## src/rtl/xpmwrap_sdpram_stream_pkg.sv

```systemverilog
// ----------------------------------------------------------------------------
// xpmwrap_pkg
// Shared types and helpers for the streaming simple dual-port RAM wrapper.
//   state_e      : sequencer state (INIT clears the array, RUN serves clients)
//   S_INIT/S_RUN : the same encodings as plain vector constants
//   num_bytes    : number of byte-enable lanes for a word/lane width pair
//   skid_depth   : response buffer depth needed to cover the read latency
//   latency_legal: supported RAM read latencies
//   width_legal  : word width must be a whole number of lanes
// ----------------------------------------------------------------------------
package xpmwrap_pkg;

    typedef enum logic [0:0] {
        ST_INIT = 1'b0,
        ST_RUN  = 1'b1
    } state_e;

    localparam logic [0:0] S_INIT = 1'b0;
    localparam logic [0:0] S_RUN  = 1'b1;

    function automatic int num_bytes(input int data_width, input int byte_width);
        return data_width / byte_width;
    endfunction

    // READ_LATENCY words can be in the RAM pipeline while the FIFO head is
    // stalled; two extra entries keep one-per-cycle streaming with the
    // registered-only request-ready decision.
    function automatic int skid_depth(input int read_latency);
        return read_latency + 2;
    endfunction

    function automatic bit latency_legal(input int read_latency);
        return (read_latency >= 1) && (read_latency <= 4);
    endfunction

    function automatic bit width_legal(input int data_width, input int byte_width);
        return (byte_width > 0) && ((data_width % byte_width) == 0);
    endfunction

endpackage

```

## src/rtl/xpmwrap_sdpram_stream_if.sv

```systemverilog
// ----------------------------------------------------------------------------
// xpmwrap_sdpram_stream_if
// Client-side bundle of the streaming RAM: write port, read-request port,
// read-response port and the clear-complete flag.
//
// Handshake rule for every channel (wr, rd_req, rd_rsp): a transfer happens
// on a rising clock edge where valid && ready are both high. The source holds
// valid and its payload stable until the transfer; ready may change freely
// and never depends combinationally on the same channel's valid.
//
// Modports:
//   master : the client (drives requests, consumes responses)
//   slave  : the RAM wrapper
// ----------------------------------------------------------------------------
interface xpmwrap_sdpram_stream_if #(
    parameter int ADDR_WIDTH = 6,
    parameter int DATA_WIDTH = 32,
    parameter int NUM_BYTES  = 4
);
    logic                  wr_valid;
    logic                  wr_ready;
    logic [ADDR_WIDTH-1:0] wr_addr;
    logic [DATA_WIDTH-1:0] wr_data;
    logic [NUM_BYTES-1:0]  wr_be;

    logic                  rd_req_valid;
    logic                  rd_req_ready;
    logic [ADDR_WIDTH-1:0] rd_req_addr;

    logic                  rd_rsp_valid;
    logic                  rd_rsp_ready;
    logic [DATA_WIDTH-1:0] rd_rsp_data;

    logic                  init_done;

    modport master (
        output wr_valid, wr_addr, wr_data, wr_be,
        output rd_req_valid, rd_req_addr, rd_rsp_ready,
        input  wr_ready, rd_req_ready, rd_rsp_valid, rd_rsp_data, init_done
    );

    modport slave (
        input  wr_valid, wr_addr, wr_data, wr_be,
        input  rd_req_valid, rd_req_addr, rd_rsp_ready,
        output wr_ready, rd_req_ready, rd_rsp_valid, rd_rsp_data, init_done
    );

endinterface

```

## src/rtl/xpmwrap_sdpram_stream_core.sv

```systemverilog
// ----------------------------------------------------------------------------
// xpmwrap_sdpram_core
// Common-clock simple dual-port block RAM, read-first, byte-write lanes of
// BYTE_WIDTH bits, READ_LATENCY-cycle registered read path. Behaviour matches
// xpm_memory_sdpram in that configuration with rstb tied low: the array and
// the read pipeline are never reset.
// A write-side mux lets the clear sequencer override the user write port.
//
// Ports:
//   i_clk        clock
//   i_init_en    clear sequencer owns port A (zero data, all lanes enabled)
//   i_init_addr  clear address
//   i_wr_en      user write enable (ignored while i_init_en)
//   i_wr_addr    user write address
//   i_wr_data    user write data
//   i_wr_be      user byte enables
//   i_rd_en      read enable (port B)
//   i_rd_addr    read address
//   o_rd_data    read data, READ_LATENCY cycles after i_rd_en
// ----------------------------------------------------------------------------
module xpmwrap_sdpram_core
    import xpmwrap_pkg::*;
#(
    parameter int ADDR_WIDTH   = 6,
    parameter int DATA_WIDTH   = 32,
    parameter int BYTE_WIDTH   = 8,
    parameter int NUM_BYTES    = 4,
    parameter int READ_LATENCY = 2
) (
    input  logic                  i_clk,
    input  logic                  i_init_en,
    input  logic [ADDR_WIDTH-1:0] i_init_addr,
    input  logic                  i_wr_en,
    input  logic [ADDR_WIDTH-1:0] i_wr_addr,
    input  logic [DATA_WIDTH-1:0] i_wr_data,
    input  logic [NUM_BYTES-1:0]  i_wr_be,
    input  logic                  i_rd_en,
    input  logic [ADDR_WIDTH-1:0] i_rd_addr,
    output logic [DATA_WIDTH-1:0] o_rd_data
);

    localparam int DEPTH = 2 ** ADDR_WIDTH;

    logic [DATA_WIDTH-1:0] r_mem     [DEPTH];
    logic [DATA_WIDTH-1:0] r_rd_pipe [READ_LATENCY];

    logic                  w_we;
    logic [ADDR_WIDTH-1:0] w_addr;
    logic [DATA_WIDTH-1:0] w_data;
    logic [NUM_BYTES-1:0]  w_be;

    assign w_we   = i_init_en | i_wr_en;
    assign w_addr = i_init_en ? i_init_addr : i_wr_addr;
    assign w_data = i_init_en ? '0 : i_wr_data;
    assign w_be   = i_init_en ? '1 : i_wr_be;

    always_ff @(posedge i_clk) begin
        if (w_we) begin
            for (int i = 0; i < NUM_BYTES; i++) begin
                if (w_be[i]) begin
                    r_mem[w_addr][i*BYTE_WIDTH +: BYTE_WIDTH] <= w_data[i*BYTE_WIDTH +: BYTE_WIDTH];
                end
            end
        end
    end

    // Read in a separate process: the non-blocking write above lands after
    // this sample, so a same-address collision returns the old word.
    always_ff @(posedge i_clk) begin
        if (i_rd_en) begin
            r_rd_pipe[0] <= r_mem[i_rd_addr];
        end
        for (int i = 1; i < READ_LATENCY; i++) begin
            r_rd_pipe[i] <= r_rd_pipe[i-1];
        end
    end

    assign o_rd_data = r_rd_pipe[READ_LATENCY-1];

endmodule

```

## src/rtl/xpmwrap_sdpram_stream.sv

```systemverilog
// ----------------------------------------------------------------------------
// xpmwrap_sdpram_stream
// Streaming simple dual-port RAM: valid/ready write and read ports, byte
// enables, zero-fill after reset, and a credit-tracked response FIFO that
// hides the RAM read latency from the client.
//
// Ports:
//   clka         clock
//   rsta         asynchronous active-high reset (control state only)
//   s_bus        client bundle (slave side), see xpmwrap_sdpram_stream_if
//   o_dbg_state  sequencer state (S_INIT / S_RUN)
// ----------------------------------------------------------------------------
module xpmwrap_sdpram_stream
    import xpmwrap_pkg::*;
#(
    parameter int ADDR_WIDTH    = 6,
    parameter int DATA_WIDTH    = 32,
    parameter int BYTE_WIDTH    = 8,
    parameter int READ_LATENCY  = 2,
    parameter int INIT_ON_RESET = 1
) (
    input  logic                  clka,
    input  logic                  rsta,
    xpmwrap_sdpram_stream_if.slave s_bus,
    output logic [0:0]            o_dbg_state
);

    localparam int NUM_BYTES  = num_bytes(DATA_WIDTH, BYTE_WIDTH);
    localparam int SKID_DEPTH = skid_depth(READ_LATENCY);
    localparam int CW         = $clog2(SKID_DEPTH + 1);
    localparam int PW         = $clog2(SKID_DEPTH);

    localparam logic [CW-1:0] SKID_C    = CW'(SKID_DEPTH);
    localparam logic [PW-1:0] PTR_LAST  = PW'(SKID_DEPTH - 1);
    localparam logic [0:0]    RST_STATE = (INIT_ON_RESET != 0) ? S_INIT : S_RUN;

    if (!latency_legal(READ_LATENCY)) begin : g_bad_latency
        $error("xpmwrap_sdpram_stream: READ_LATENCY must be 1..4");
    end
    if (!width_legal(DATA_WIDTH, BYTE_WIDTH)) begin : g_bad_width
        $error("xpmwrap_sdpram_stream: DATA_WIDTH must be a multiple of BYTE_WIDTH");
    end

    // ---------------- clear sequencer ----------------
    logic [0:0]          r_state;
    logic [ADDR_WIDTH:0] r_init_addr;
    logic [ADDR_WIDTH:0] w_init_next;
    logic                w_init_en;
    logic                w_run;

    assign w_init_next = r_init_addr + (ADDR_WIDTH+1)'(1);
    assign w_init_en   = (r_state == S_INIT);
    assign w_run       = (r_state == S_RUN);

    // The extra counter bit flags the terminal count: the edge that writes
    // the last address also moves the sequencer to RUN.
    always_ff @(posedge clka or posedge rsta) begin
        if (rsta) begin
            r_state     <= RST_STATE;
            r_init_addr <= '0;
        end else if (r_state == S_INIT) begin
            r_init_addr <= w_init_next;
            if (w_init_next[ADDR_WIDTH]) begin
                r_state <= S_RUN;
            end
        end
    end

    // ---------------- handshakes ----------------
    logic [CW-1:0] r_credit;
    logic          w_req_ready;
    logic          w_req_acc;
    logic          w_wr_acc;
    logic          w_pop;
    logic          w_push;

    // Depends only on registered state, never on rd_rsp_ready.
    assign w_req_ready = w_run && (r_credit < SKID_C);
    assign w_req_acc   = s_bus.rd_req_valid && w_req_ready;
    assign w_wr_acc    = s_bus.wr_valid && w_run;

    // ---------------- RAM ----------------
    logic [DATA_WIDTH-1:0] w_ram_rd_data;

    xpmwrap_sdpram_core #(
        .ADDR_WIDTH   (ADDR_WIDTH),
        .DATA_WIDTH   (DATA_WIDTH),
        .BYTE_WIDTH   (BYTE_WIDTH),
        .NUM_BYTES    (NUM_BYTES),
        .READ_LATENCY (READ_LATENCY)
    ) u_core (
        .i_clk       (clka),
        .i_init_en   (w_init_en),
        .i_init_addr (r_init_addr[ADDR_WIDTH-1:0]),
        .i_wr_en     (w_wr_acc),
        .i_wr_addr   (s_bus.wr_addr),
        .i_wr_data   (s_bus.wr_data),
        .i_wr_be     (s_bus.wr_be),
        .i_rd_en     (w_req_acc),
        .i_rd_addr   (s_bus.rd_req_addr),
        .o_rd_data   (w_ram_rd_data)
    );

    // Valid tags shadow the unreset RAM read pipeline so that words in
    // flight at reset are dropped instead of pushed.
    logic [READ_LATENCY-1:0] r_vpipe;

    always_ff @(posedge clka or posedge rsta) begin
        if (rsta) begin
            r_vpipe <= '0;
        end else begin
            r_vpipe[0] <= w_req_acc;
            for (int i = 1; i < READ_LATENCY; i++) begin
                r_vpipe[i] <= r_vpipe[i-1];
            end
        end
    end

    // ---------------- response FIFO ----------------
    logic [DATA_WIDTH-1:0] r_fifo [SKID_DEPTH];
    logic [PW-1:0]         r_wr_ptr;
    logic [PW-1:0]         r_rd_ptr;
    logic [CW-1:0]         r_count;

    assign w_push = r_vpipe[READ_LATENCY-1];
    assign w_pop  = (r_count != '0) && s_bus.rd_rsp_ready;

    always_ff @(posedge clka or posedge rsta) begin
        if (rsta) begin
            r_wr_ptr <= '0;
            r_rd_ptr <= '0;
            r_count  <= '0;
            for (int i = 0; i < SKID_DEPTH; i++) begin
                r_fifo[i] <= '0;
            end
        end else begin
            if (w_push) begin
                r_fifo[r_wr_ptr] <= w_ram_rd_data;
                r_wr_ptr         <= (r_wr_ptr == PTR_LAST) ? '0 : r_wr_ptr + PW'(1);
            end
            if (w_pop) begin
                r_rd_ptr <= (r_rd_ptr == PTR_LAST) ? '0 : r_rd_ptr + PW'(1);
            end
            case ({w_push, w_pop})
                2'b10:   r_count <= r_count + CW'(1);
                2'b01:   r_count <= r_count - CW'(1);
                default: r_count <= r_count;
            endcase
        end
    end

    // ---------------- credit ----------------
    always_ff @(posedge clka or posedge rsta) begin
        if (rsta) begin
            r_credit <= '0;
        end else begin
            case ({w_req_acc, w_pop})
                2'b10:   r_credit <= r_credit + CW'(1);
                2'b01:   r_credit <= r_credit - CW'(1);
                default: r_credit <= r_credit;
            endcase
        end
    end

    a_fifo_no_overflow : assert property (@(posedge clka) disable iff (rsta)
        (w_push && !w_pop) |-> (r_count < SKID_C));

    a_credit_in_range : assert property (@(posedge clka) disable iff (rsta)
        r_credit <= SKID_C);

    // ---------------- outputs ----------------
    assign s_bus.wr_ready     = w_run;
    assign s_bus.rd_req_ready = w_req_ready;
    assign s_bus.rd_rsp_valid = (r_count != '0);
    assign s_bus.rd_rsp_data  = r_fifo[r_rd_ptr];
    assign s_bus.init_done    = w_run;
    assign o_dbg_state        = r_state;

endmodule

```

## src/flat_wrapper.sv

```systemverilog
// flat-port wrapper written by rule: the top's interface ports become plain ports
module xpmwrap_sdpram_stream_flat import xpmwrap_pkg::*;
#(
    parameter int ADDR_WIDTH    = 6,
    parameter int DATA_WIDTH    = 32,
    parameter int BYTE_WIDTH    = 8,
    parameter int READ_LATENCY  = 2,
    parameter int INIT_ON_RESET = 1
)
  (clka, rsta, o_dbg_state, s_bus_wr_valid, s_bus_wr_addr, s_bus_wr_data, s_bus_wr_be, s_bus_rd_req_valid, s_bus_rd_req_addr, s_bus_rd_rsp_ready, s_bus_wr_ready, s_bus_rd_req_ready, s_bus_rd_rsp_valid, s_bus_rd_rsp_data, s_bus_init_done);
  xpmwrap_sdpram_stream_if #(.ADDR_WIDTH(ADDR_WIDTH), .DATA_WIDTH(DATA_WIDTH), .NUM_BYTES(((32) / (8)))) s_bus_i ();
  input  logic clka;
  input  logic rsta;
  output logic [0:0] o_dbg_state;
  input wire logic [$bits(s_bus_i.wr_valid)-1:0] s_bus_wr_valid;
  input wire logic [$bits(s_bus_i.wr_addr)-1:0] s_bus_wr_addr;
  input wire logic [$bits(s_bus_i.wr_data)-1:0] s_bus_wr_data;
  input wire logic [$bits(s_bus_i.wr_be)-1:0] s_bus_wr_be;
  input wire logic [$bits(s_bus_i.rd_req_valid)-1:0] s_bus_rd_req_valid;
  input wire logic [$bits(s_bus_i.rd_req_addr)-1:0] s_bus_rd_req_addr;
  input wire logic [$bits(s_bus_i.rd_rsp_ready)-1:0] s_bus_rd_rsp_ready;
  output wire logic [$bits(s_bus_i.wr_ready)-1:0] s_bus_wr_ready;
  output wire logic [$bits(s_bus_i.rd_req_ready)-1:0] s_bus_rd_req_ready;
  output wire logic [$bits(s_bus_i.rd_rsp_valid)-1:0] s_bus_rd_rsp_valid;
  output wire logic [$bits(s_bus_i.rd_rsp_data)-1:0] s_bus_rd_rsp_data;
  output wire logic [$bits(s_bus_i.init_done)-1:0] s_bus_init_done;
  assign s_bus_i.wr_valid = s_bus_wr_valid;
  assign s_bus_i.wr_addr = s_bus_wr_addr;
  assign s_bus_i.wr_data = s_bus_wr_data;
  assign s_bus_i.wr_be = s_bus_wr_be;
  assign s_bus_i.rd_req_valid = s_bus_rd_req_valid;
  assign s_bus_i.rd_req_addr = s_bus_rd_req_addr;
  assign s_bus_i.rd_rsp_ready = s_bus_rd_rsp_ready;
  assign s_bus_wr_ready = s_bus_i.wr_ready;
  assign s_bus_rd_req_ready = s_bus_i.rd_req_ready;
  assign s_bus_rd_rsp_valid = s_bus_i.rd_rsp_valid;
  assign s_bus_rd_rsp_data = s_bus_i.rd_rsp_data;
  assign s_bus_init_done = s_bus_i.init_done;
  xpmwrap_sdpram_stream #(.ADDR_WIDTH(ADDR_WIDTH), .DATA_WIDTH(DATA_WIDTH), .BYTE_WIDTH(BYTE_WIDTH), .READ_LATENCY(READ_LATENCY), .INIT_ON_RESET(INIT_ON_RESET)) u_core (.clka(clka), .rsta(rsta), .s_bus(s_bus_i), .o_dbg_state(o_dbg_state));
endmodule
```

## config.mk

```make
export PLATFORM = asap7
export DESIGN_NAME = xpmwrap_sdpram_stream_flat
export DESIGN_NICKNAME = d
export VERILOG_FILES = /design/src/rtl/xpmwrap_sdpram_stream_pkg.sv /design/src/rtl/xpmwrap_sdpram_stream_if.sv /design/src/rtl/xpmwrap_sdpram_stream_core.sv /design/src/rtl/xpmwrap_sdpram_stream.sv /design/src/flat_wrapper.sv
export SDC_FILE = /design/constraint.sdc
export NUM_CORES = 2
export LEC_CHECK = 0
export BUFFER_PORTS_ARGS = -buffer_cell BUFx2_ASAP7_75t_R
export CELL_PAD_IN_SITES_DETAIL_PLACEMENT = 1
export CELL_PAD_IN_SITES_GLOBAL_PLACEMENT = 1
export CORE_MARGIN = 1
export CORE_UTILIZATION = 40
export CORNER = TC
export CTS_CLUSTER_SIZE = 40
export DETAILED_ROUTE_END_ITERATION = 8
export PLACE_DENSITY = 0.8
export SETUP_SLACK_MARGIN = 50.0
export SYNTH_ARGS = -nofsm -noshare
export SYNTH_HDL_FRONTEND = slang
export SYNTH_SLANG_ARGS = --single-unit
```

## constraint.sdc

```tcl
# times in ps, capacitances in fF
create_clock -name clka -period 440 [get_ports clka]
set_clock_uncertainty 5 [all_clocks]
set_input_delay 44 -clock clka [delete_from_list [all_inputs] [get_ports clka]]
set_output_delay 44 -clock clka [all_outputs]
set_load 2 [all_outputs]
```

## asap7_excerpts/config.mk

```make
# From asap7/config.mk (excerpt)
# The design's config.mk overrides what is set with ?=.
export DONT_USE_CELLS          = *x1p*_ASAP7* *xp*_ASAP7*
export DONT_USE_CELLS          += SDF* ICG*
export MIN_ROUTING_LAYER       ?= M2
export MIN_CLK_ROUTING_LAYER   ?= M4
export MAX_ROUTING_LAYER       ?= M7
```

## asap7_excerpts/tech.lef

```lef
# From asap7/lef/asap7_tech_1x_201209.lef (excerpt)
LAYER M2
  TYPE ROUTING ;
  DIRECTION HORIZONTAL ;
  WIDTH 0.018 ;
  PITCH 0.045 0.036 ;
END M2
LAYER M3
  TYPE ROUTING ;
  DIRECTION VERTICAL ;
  PITCH 0.036 ;
  WIDTH 0.018 ;
END M3
LAYER M4
  TYPE ROUTING ;
  DIRECTION HORIZONTAL ;
  PITCH 0.048 ;
  WIDTH 0.024 ;
END M4
LAYER M5
  TYPE ROUTING ;
  DIRECTION VERTICAL ;
  PITCH 0.048 ;
  WIDTH 0.024 ;
END M5
LAYER M6
  TYPE ROUTING ;
  DIRECTION HORIZONTAL ;
  PITCH 0.064 ;
  WIDTH 0.032 ;
END M6
LAYER M7
  TYPE ROUTING ;
  DIRECTION VERTICAL ;
  PITCH 0.064 ;
  WIDTH 0.032 ;
  TYPE ROUTING ;
  DIRECTION VERTICAL ;
END M7
# From asap7/lef/asap7sc7p5t_28_R_1x_220121a.lef (excerpt)
SITE asap7sc7p5t
  CLASS CORE ;
  SIZE 0.054 BY 0.270 ;
END asap7sc7p5t
```

## asap7_excerpts/setRC.tcl

```tcl
# From asap7/setRC.tcl (excerpt)
# Resistance in kohm and capacitance in fF, per um of wire. Final timing uses extracted values instead.
set_layer_rc -layer M2 -resistance 4.62311E-02 -capacitance 1.84542E-01
set_layer_rc -layer M3 -resistance 3.63251E-02 -capacitance 1.53955E-01
set_layer_rc -layer M4 -resistance 2.03083E-02 -capacitance 1.89434E-01
set_layer_rc -layer M5 -resistance 1.93005E-02 -capacitance 1.71593E-01
set_layer_rc -layer M6 -resistance 1.18619E-02 -capacitance 1.76146E-01
set_layer_rc -layer M7 -resistance 1.25311E-02 -capacitance 1.47030E-01
set_wire_rc -signal -resistance 3.23151E-02 -capacitance 1.73323E-01
set_wire_rc -clock -resistance 5.13971E-02 -capacitance 1.44549E-01
```

## asap7_excerpts/cells.lib

```liberty
/* An excerpt, not the whole library; the values are those that the flow read. It holds, for a
   selection of cell families, the type with the most instances after synthesis. Some cells of the
   worst setup path after synthesis are included. Delay tables are given for some arcs of that path,
   cut to the rows and columns near its slews and loads. The other tables are samples, cut to their
   first index points. Units and nominal conditions, the same in each file, are given once.
   Everything else is left out. */
/* asap7/lib/NLDM/asap7sc7p5t_AO_RVT_TT_nldm_211120.lib.gz */
library (asap7sc7p5t_AO_RVT_TT_nldm_211120) {
  delay_model : table_lookup;
  capacitive_load_unit (1,ff);
  leakage_power_unit : "1pW";
  time_unit : "1ps";
  voltage_unit : "1V";
  nom_temperature : 25;
  nom_voltage : 0.7;
  operating_conditions (PVT_0P7V_25C) {
    process : 1;
    temperature : 25;
    voltage : 0.7;
  }
  cell (AO21x1_ASAP7_75t_R) {
    area : 0.08748;
    leakage_power () {
      value : 121.333;
    }
    pin (Y) {
      direction : output;
      function : "(A1 * A2) + (B)";
      max_capacitance : 46.08;
    }
    pin (A1) {
      direction : input;
      capacitance : 0.556025;
    }
    pin (A2) {
      direction : input;
      capacitance : 0.57002;
    }
    pin (B) {
      direction : input;
      capacitance : 0.570737;
    }
  }
}
/* asap7/lib/NLDM/asap7sc7p5t_INVBUF_RVT_TT_nldm_220122.lib.gz */
library (asap7sc7p5t_INVBUF_RVT_TT_nldm_211120) {
  lu_table_template (delay_template_7x7_x1) {
    variable_1 : input_net_transition;
    variable_2 : total_output_net_capacitance;
  }
  cell (BUFx2_ASAP7_75t_R) {
    area : 0.0729;
    pin (Y) {
      direction : output;
      function : "A";
      max_capacitance : 92.16;
      timing () {
        related_pin : "A";
        timing_sense : positive_unate;
        timing_type : combinational;
        cell_fall (delay_template_7x7_x1) {
          index_1 ("20, 40");
          index_2 ("2.88, 5.76");
          values ( \
            "26.8191, 32.0155", \
            "33.4216, 38.7057" \
          );
        }
      }
    }
    pin (A) {
      direction : input;
      capacitance : 0.534279;
    }
  }
  cell (INVx1_ASAP7_75t_R) {
    area : 0.04374;
    leakage_power () {
      value : 51.1588;
    }
    pin (Y) {
      direction : output;
      function : "!A";
      max_capacitance : 46.08;
    }
    pin (A) {
      direction : input;
      capacitance : 0.619928;
    }
  }
  cell (INVx3_ASAP7_75t_R) {
    area : 0.0729;
    pin (Y) {
      direction : output;
      function : "!A";
      max_capacitance : 92.16;
      timing () {
        related_pin : "A";
        timing_sense : negative_unate;
        timing_type : combinational;
        cell_rise (delay_template_7x7_x1) {
          index_1 ("10, 20");
          index_2 ("5.76, 11.52");
          values ( \
            "13.3293, 20.9663", \
            "17.0909, 24.6852" \
          );
        }
      }
    }
    pin (A) {
      direction : input;
      capacitance : 1.76686;
    }
  }
}
/* asap7/lib/NLDM/asap7sc7p5t_SEQ_RVT_TT_nldm_220123.lib */
library (asap7sc7p5t_SEQ_RVT_TT_nldm_220123) {
  power_lut_template (passive_power_template_7x1) {
    variable_1 : input_transition_time;
  }
  cell (DFFHQNx1_ASAP7_75t_R) {
    area : 0.2916;
    leakage_power () {
      value : 229.737;
    }
    pin (QN) {
      direction : output;
      function : "IQN";
      max_capacitance : 46.08;
    }
    pin (CLK) {
      direction : input;
      capacitance : 0.474736;
      internal_power () {
        when : "(!D * !QN)";
        fall_power (passive_power_template_7x1) {
          index_1 ("5, 10");
          values ( \
            "0.573837, 0.570405" \
          );
        }
      }
    }
    pin (D) {
      direction : input;
      capacitance : 0.558822;
    }
    ff (IQN,IQNN) {
      clocked_on : "CLK";
      next_state : "!D";
    }
  }
}
/* asap7/lib/NLDM/asap7sc7p5t_SIMPLE_RVT_TT_nldm_211120.lib.gz */
library (asap7sc7p5t_SIMPLE_RVT_TT_nldm_211120) {
  lu_table_template (delay_template_7x7_x1) {
    variable_1 : input_net_transition;
    variable_2 : total_output_net_capacitance;
  }
  cell (NAND2x1_ASAP7_75t_R) {
    area : 0.08748;
    pin (Y) {
      direction : output;
      function : "(!A) + (!B)";
      max_capacitance : 46.08;
      timing () {
        related_pin : "A";
        timing_sense : negative_unate;
        timing_type : combinational;
        cell_fall (delay_template_7x7_x1) {
          index_1 ("20, 40");
          index_2 ("2.88, 5.76, 11.52");
          values ( \
            "17.5877, 25.8649, 42.3261", \
            "21.5071, 30.6774, 47.2905" \
          );
        }
      }
    }
    pin (A) {
      direction : input;
      capacitance : 0.990183;
    }
    pin (B) {
      direction : input;
      capacitance : 0.990331;
    }
  }
  cell (NOR2x1_ASAP7_75t_R) {
    area : 0.08748;
    leakage_power () {
      value : 82.0628;
    }
    pin (Y) {
      direction : output;
      function : "(!A * !B)";
      max_capacitance : 46.08;
      timing () {
        related_pin : "B";
        timing_sense : negative_unate;
        timing_type : combinational;
        cell_rise (delay_template_7x7_x1) {
          index_1 ("10, 20");
          index_2 ("0.72, 1.44, 2.88");
          values ( \
            "9.71345, 12.7294, 18.3724", \
            "12.2779, 15.8252, 21.623" \
          );
        }
      }
    }
    pin (A) {
      direction : input;
      capacitance : 1.00136;
    }
    pin (B) {
      direction : input;
      capacitance : 1.01718;
    }
  }
}
```

# The excerpt's cells in the synthesized netlist
# synth_cell_usage
cell	n	total_area_um2
AO21x1	2348	205.403
DFFHQNx1	2112	615.859
NOR2x1	2087	182.571
INVx1	727	31.799
NAND2x1	712	62.286
BUFx2	699	50.957
INVx3	1	0.073
other types (29)	3250	412.075
all cells	11936	1561.022

# Slew, load and delay along the worst setup path after synthesis
# Ideal clock, no wire load.
# synth_launch
path_type	register to register
launch_clock_arrival_ps	0.0
# synth_path_arcs
cell	pins	edge_in_out	input_transition_ps	load_fF	arc_delay_ps
DFFASRHQNx1	CLK to QN	rise to fall	0.0	1.20	54.5
BUFx6f	A to Y	fall to fall	25.6	7.16	26.1
INVx3	A to Y	fall to rise	13.2	6.33	15.3
NAND2x1	A to Y	rise to fall	21.4	4.97	23.9
OA211x2	C to Y	fall to fall	34.3	2.81	51.5
BUFx2	A to Y	fall to fall	20.3	5.39	31.5
AND3x1	C to Y	fall to fall	22.6	0.63	20.9
BUFx3	A to Y	fall to fall	8.0	7.09	25.2
BUFx4f	A to Y	fall to fall	20.4	6.59	26.8
NOR2x1	B to Y	fall to rise	15.8	0.56	10.5
AO21x1	B to Y	rise to rise	12.6	0.56	15.6
# synth_capture
arrival_time_ps	301.7
required_ps	415.0
setup_slack_ps	113.3

==> metrics.md <==
| Metric | Value |
|---|---|
| CP arrival | 533 ps |
| Total negative slack | 0 ps |
| Syn Area/Cell | between 0.1 and 0.15 um^2 |
| WL M3 | 18.7 mm |
| Critical Path Sink Type | flop |
| Fin cells | 12452 |
| Final worst setup slack | between 15 and 20 ps |
| Via count | ~100k |
| Prevailing post-synth register cell | DFFHQNx1 |
| Final critical-path required period | 423 ps |
| Clock Path Buffers | 4 |
| Layout cell share with drive strength beyond 1 | 20.5% |
| Drt via density | ~8.4 |
| HPWL Detailed | around 24 mm |
| Required time of the critical path | 550 ps |
| CTS clk-pin slew, worst paths | ~16 ps |
| Core Util, Final | between 40% and 50% |
| Fin crit share | a little over nine tenths |
| Gr usage total | between 10% and 20% |
| M4 wire length | between 4 and 5 mm |
| First-pass GRT wire length | roughly 56 mm |
| Post-synthesis sequential area ratio | ~43% |
| Fraction of registers with async set/reset | approximately 6.5% |
| Sink Count | between 2000 and 2500 |
| Final #Nets | between 10000 and 15000 |
| Net Sw Frac | 22.5% |
| Per-cell routed wire length | between 3 and 4 um |
| GR Layer Usage M2 | 25.7% |
| Hold Violations, Final | 0 |
| Starting Density | 40.1% |
| Row count | about 230 |
| CTS Buf Count | around 120 |
| Final Setup Violations | 0 |
| Synth unique cells | 36 |
| Setup WS pre-CTS | 25.9 ps |
| Final Power | 12500 uW |
| TritonRoute pass-1 iters | 4 |
| Highest clock rate | 2360 MHz |
| Max FO, Critical Path | 22 |
| Yosys reg bits | about 2300 |
| Routing usage on M4 | under 10% |
| CTS tree | done |
| RSZ-0062 raised after global routing | yes |
| Die height | around 64 um |
| PortBufs | between 80 and 90 |
| Cell count after synthesis | between 10000 and 15000 |
| Combinational fraction of design power | about 8.5% |
| Area Overhead vs Synth | 3.92% |
| Max Slew Vio Count | 0 |
| Worst rel slew slack | 21.5% |
| Iteration-0 DRC Markers | 2402 |
| Sequential share of power | around 47% |
| Routing usage on M3 | between 20% and 30% |
| DRT M2 WL | 14.6 mm |
| Final WL | 38.2 mm |
| Post-route ant nets | 0 |
| Synth Warn # | 1 |
| Vias in the first global route | 93574 |
| Least-Margin Pin Slew | roughly 250 ps |
| Clock Latency Late Sink | roughly 130 ps |
| Clock power frac | between 40 and 50% |
| Hold crit path type | in2reg |
| PD cells | around 7700 nW/um^2 |
| Io pins | 90 |
| Inst Count DP | around 12000 |
| Startpoint Class | flop |
| P_sw | 2820 uW |
| Max-Cap Viols | 0 |
| Mapped cell area | about 1600 um^2 |
| Pin count of the biggest net entering global routing | 97 |
| DRC violations left | 0 |
| Gr busiest metal | M2 |
| CORE AREA | just under 4000 um^2 |
| GPL Wtd Cong | 0.573 |
| Static leakage | 1.58 uW |
| Crit path kind | reg2reg |
| Status | finished clean |
| GR Overflow Total | 0 |
| Die width | between 60 and 70 um |
| VDD IR-drop max | 5.75 mV |
| CTS Root Cell | BUFx16f |
| Htree depth | 3 |
| Ant diodes | 0 |
| Int Pwr | 9700 uW |
| Die area | a little over 4000 um^2 |
layout make-up:
class	instances	area, um^2
clock inverter	28	3.02
inverter	728	32.3
sequential	2260	672
clock buffer	195	65.5
tap	695	20.3
timing repair buffer	706	72.0
timing repair inverter	1	0.0583
fill	22678	2270
multi-input combinational	7691	751
tie	148	6.47
timing repair:
action,CTS,global route
hold buffers,101,0
setup buffers,10,4
gates cloned,6,1
endpoints found under the setup margin,642,473
hold endpoints to repair,1477,0
pin swaps,4,7
final timing paths:
kind                                                start                             end  slack, ps  cells after the start
min in group asynchronous                            rsta              u_core.r_fifo[127]         25                      8
hold reg to reg            u_core.u_core.r_rd_pipe[0][27]  u_core.u_core.r_rd_pipe[0][59]         39                      1
setup reg to reg                       u_core.o_dbg_state      u_core.u_core.r_mem[7][20]         17                     10
hold / removal                          s_bus_wr_data[15]     u_core.u_core.r_mem[38][15]         23                      5
max in group asynchronous                            rsta              u_core.r_fifo[116]        337                      8
setup / recovery                       u_core.o_dbg_state      u_core.u_core.r_mem[7][20]         17                     10
worst max-delay path, cell delays in order (launching register included):
cell and delay (ps):
DFFASRHQNx1 61, BUFx3 27, INVx4 9, BUFx6f 21
AND3x1 29, OR2x2 24, BUFx6f 22, AND4x1 60
BUFx3 37, NOR2x1 19, AO21x1 25
power groups by stage:
stage / Clock [uW] / Combinational, uW / Sequential (uW)
floorplan: 0 / 757 / 6120
global placement: 0 / 946 / 6130
detailed placement: 0 / 950 / 6130
CTS: 5550 / 1060 / 5930
global route: 5720 / 1100 / 5910
finish: 5540 / 1060 / 5920
per-stage QoR:
step | cell area (um^2) | hold slack [ps]
floorplan | 1570 | 41.2
finish | 1620 | 23.1
global route | 1620 | 13.6
CTS | 1620 | 0.353
global placement | 1540 | 42.6
detailed placement | 1540 | 42.4
cells in the mapped netlist (all sizes together), types with 2 or more instances:
cell	number	area, um^2
AOI21	129	15.0
AOI211	125	21.9
DFFHQN	2112	616
OR3	13	1.14
OA211	671	78.3
OR2	162	14.2
XNOR2	14	2.25
AO32	3	0.350
INV	728	31.9
AND3	239	20.9
AND2	399	35.0
BUF	1256	108
XOR2	2	0.321
NAND2	712	62.3
AOI22	3	0.437
AO21	2352	206
AO221	128	18.7
AND4	65	6.63
DFFASRHQN	148	56.1
OA21	36	3.67
NOR2	2087	183
OA221	131	30.6
OAI21	414	48.3
AOI221	3	0.612
layer usage:
layer	vias up	part of all wire, %
M6	0	0.0079
M5	6	1.4
M7	-	0
M2	59384	38
M1	38928	-
M3	5348	49
M4	358	11
logic make-up after synthesis:
logic type,count (synthesis),share of synthesized area (%)
compound gates,3995,27.1
simple gates,3680,20.7
flops,2260,43.0
buf+inv,1984,8.96
xor+xnor,16,0.164
other cells,1,0.00280
registers in the layout, summed over array words and instances (netlist names):
signal,flops
u_core.r_init_addr,7
u_core.u_core.r_rd_pipe,64
u_core.u_core.r_mem,2048
u_core.r_wr_ptr,2
u_core.r_count,3
u_core.r_credit,3
u_core.r_fifo,128
u_core.o_dbg_state,1
u_core.r_vpipe,2
u_core.r_rd_ptr,2
cells in the final DEF (no fill, tap or decap), types with 7 or more instances in the layout:
| master | Yosys | routed |
|---|---|---|
| DFFHQNx1 | 2112 | 2112 |
| AND3x1 | 238 | 206 |
| AO21x2 | 4 | 8 |
| OR2x2 | 162 | 162 |
| NAND2x1 | 712 | 707 |
| AOI211x1 | 125 | 125 |
| BUFx10 | 0 | 46 |
| NOR2x1 | 2087 | 2087 |
| INVx4 | 0 | 9 |
| DFFASRHQNx1 | 148 | 148 |
| AO221x1 | 128 | 128 |
| BUFx24 | 0 | 126 |
| BUFx2 | 699 | 195 |
| TIEHIx1 | 1 | 148 |
| INVx1 | 727 | 720 |
| XNOR2x2 | 14 | 14 |
| OAI21x1 | 414 | 414 |
| AND4x2 | 0 | 7 |
| BUFx4f | 125 | 22 |
| BUFx6f | 70 | 123 |
| OA221x2 | 131 | 131 |
| INVx3 | 1 | 15 |
| OA21x2 | 36 | 36 |
| OR3x1 | 13 | 13 |
| AND4x1 | 65 | 58 |
| AND3x2 | 1 | 28 |
| AO21x1 | 2348 | 2344 |
| OA211x2 | 671 | 671 |
| AND2x2 | 398 | 397 |
| AOI21x1 | 129 | 129 |
| BUFx3 | 359 | 364 |
| BUFx16f | 0 | 13 |
No activity file was read; power rests on OpenSTA's default activity.
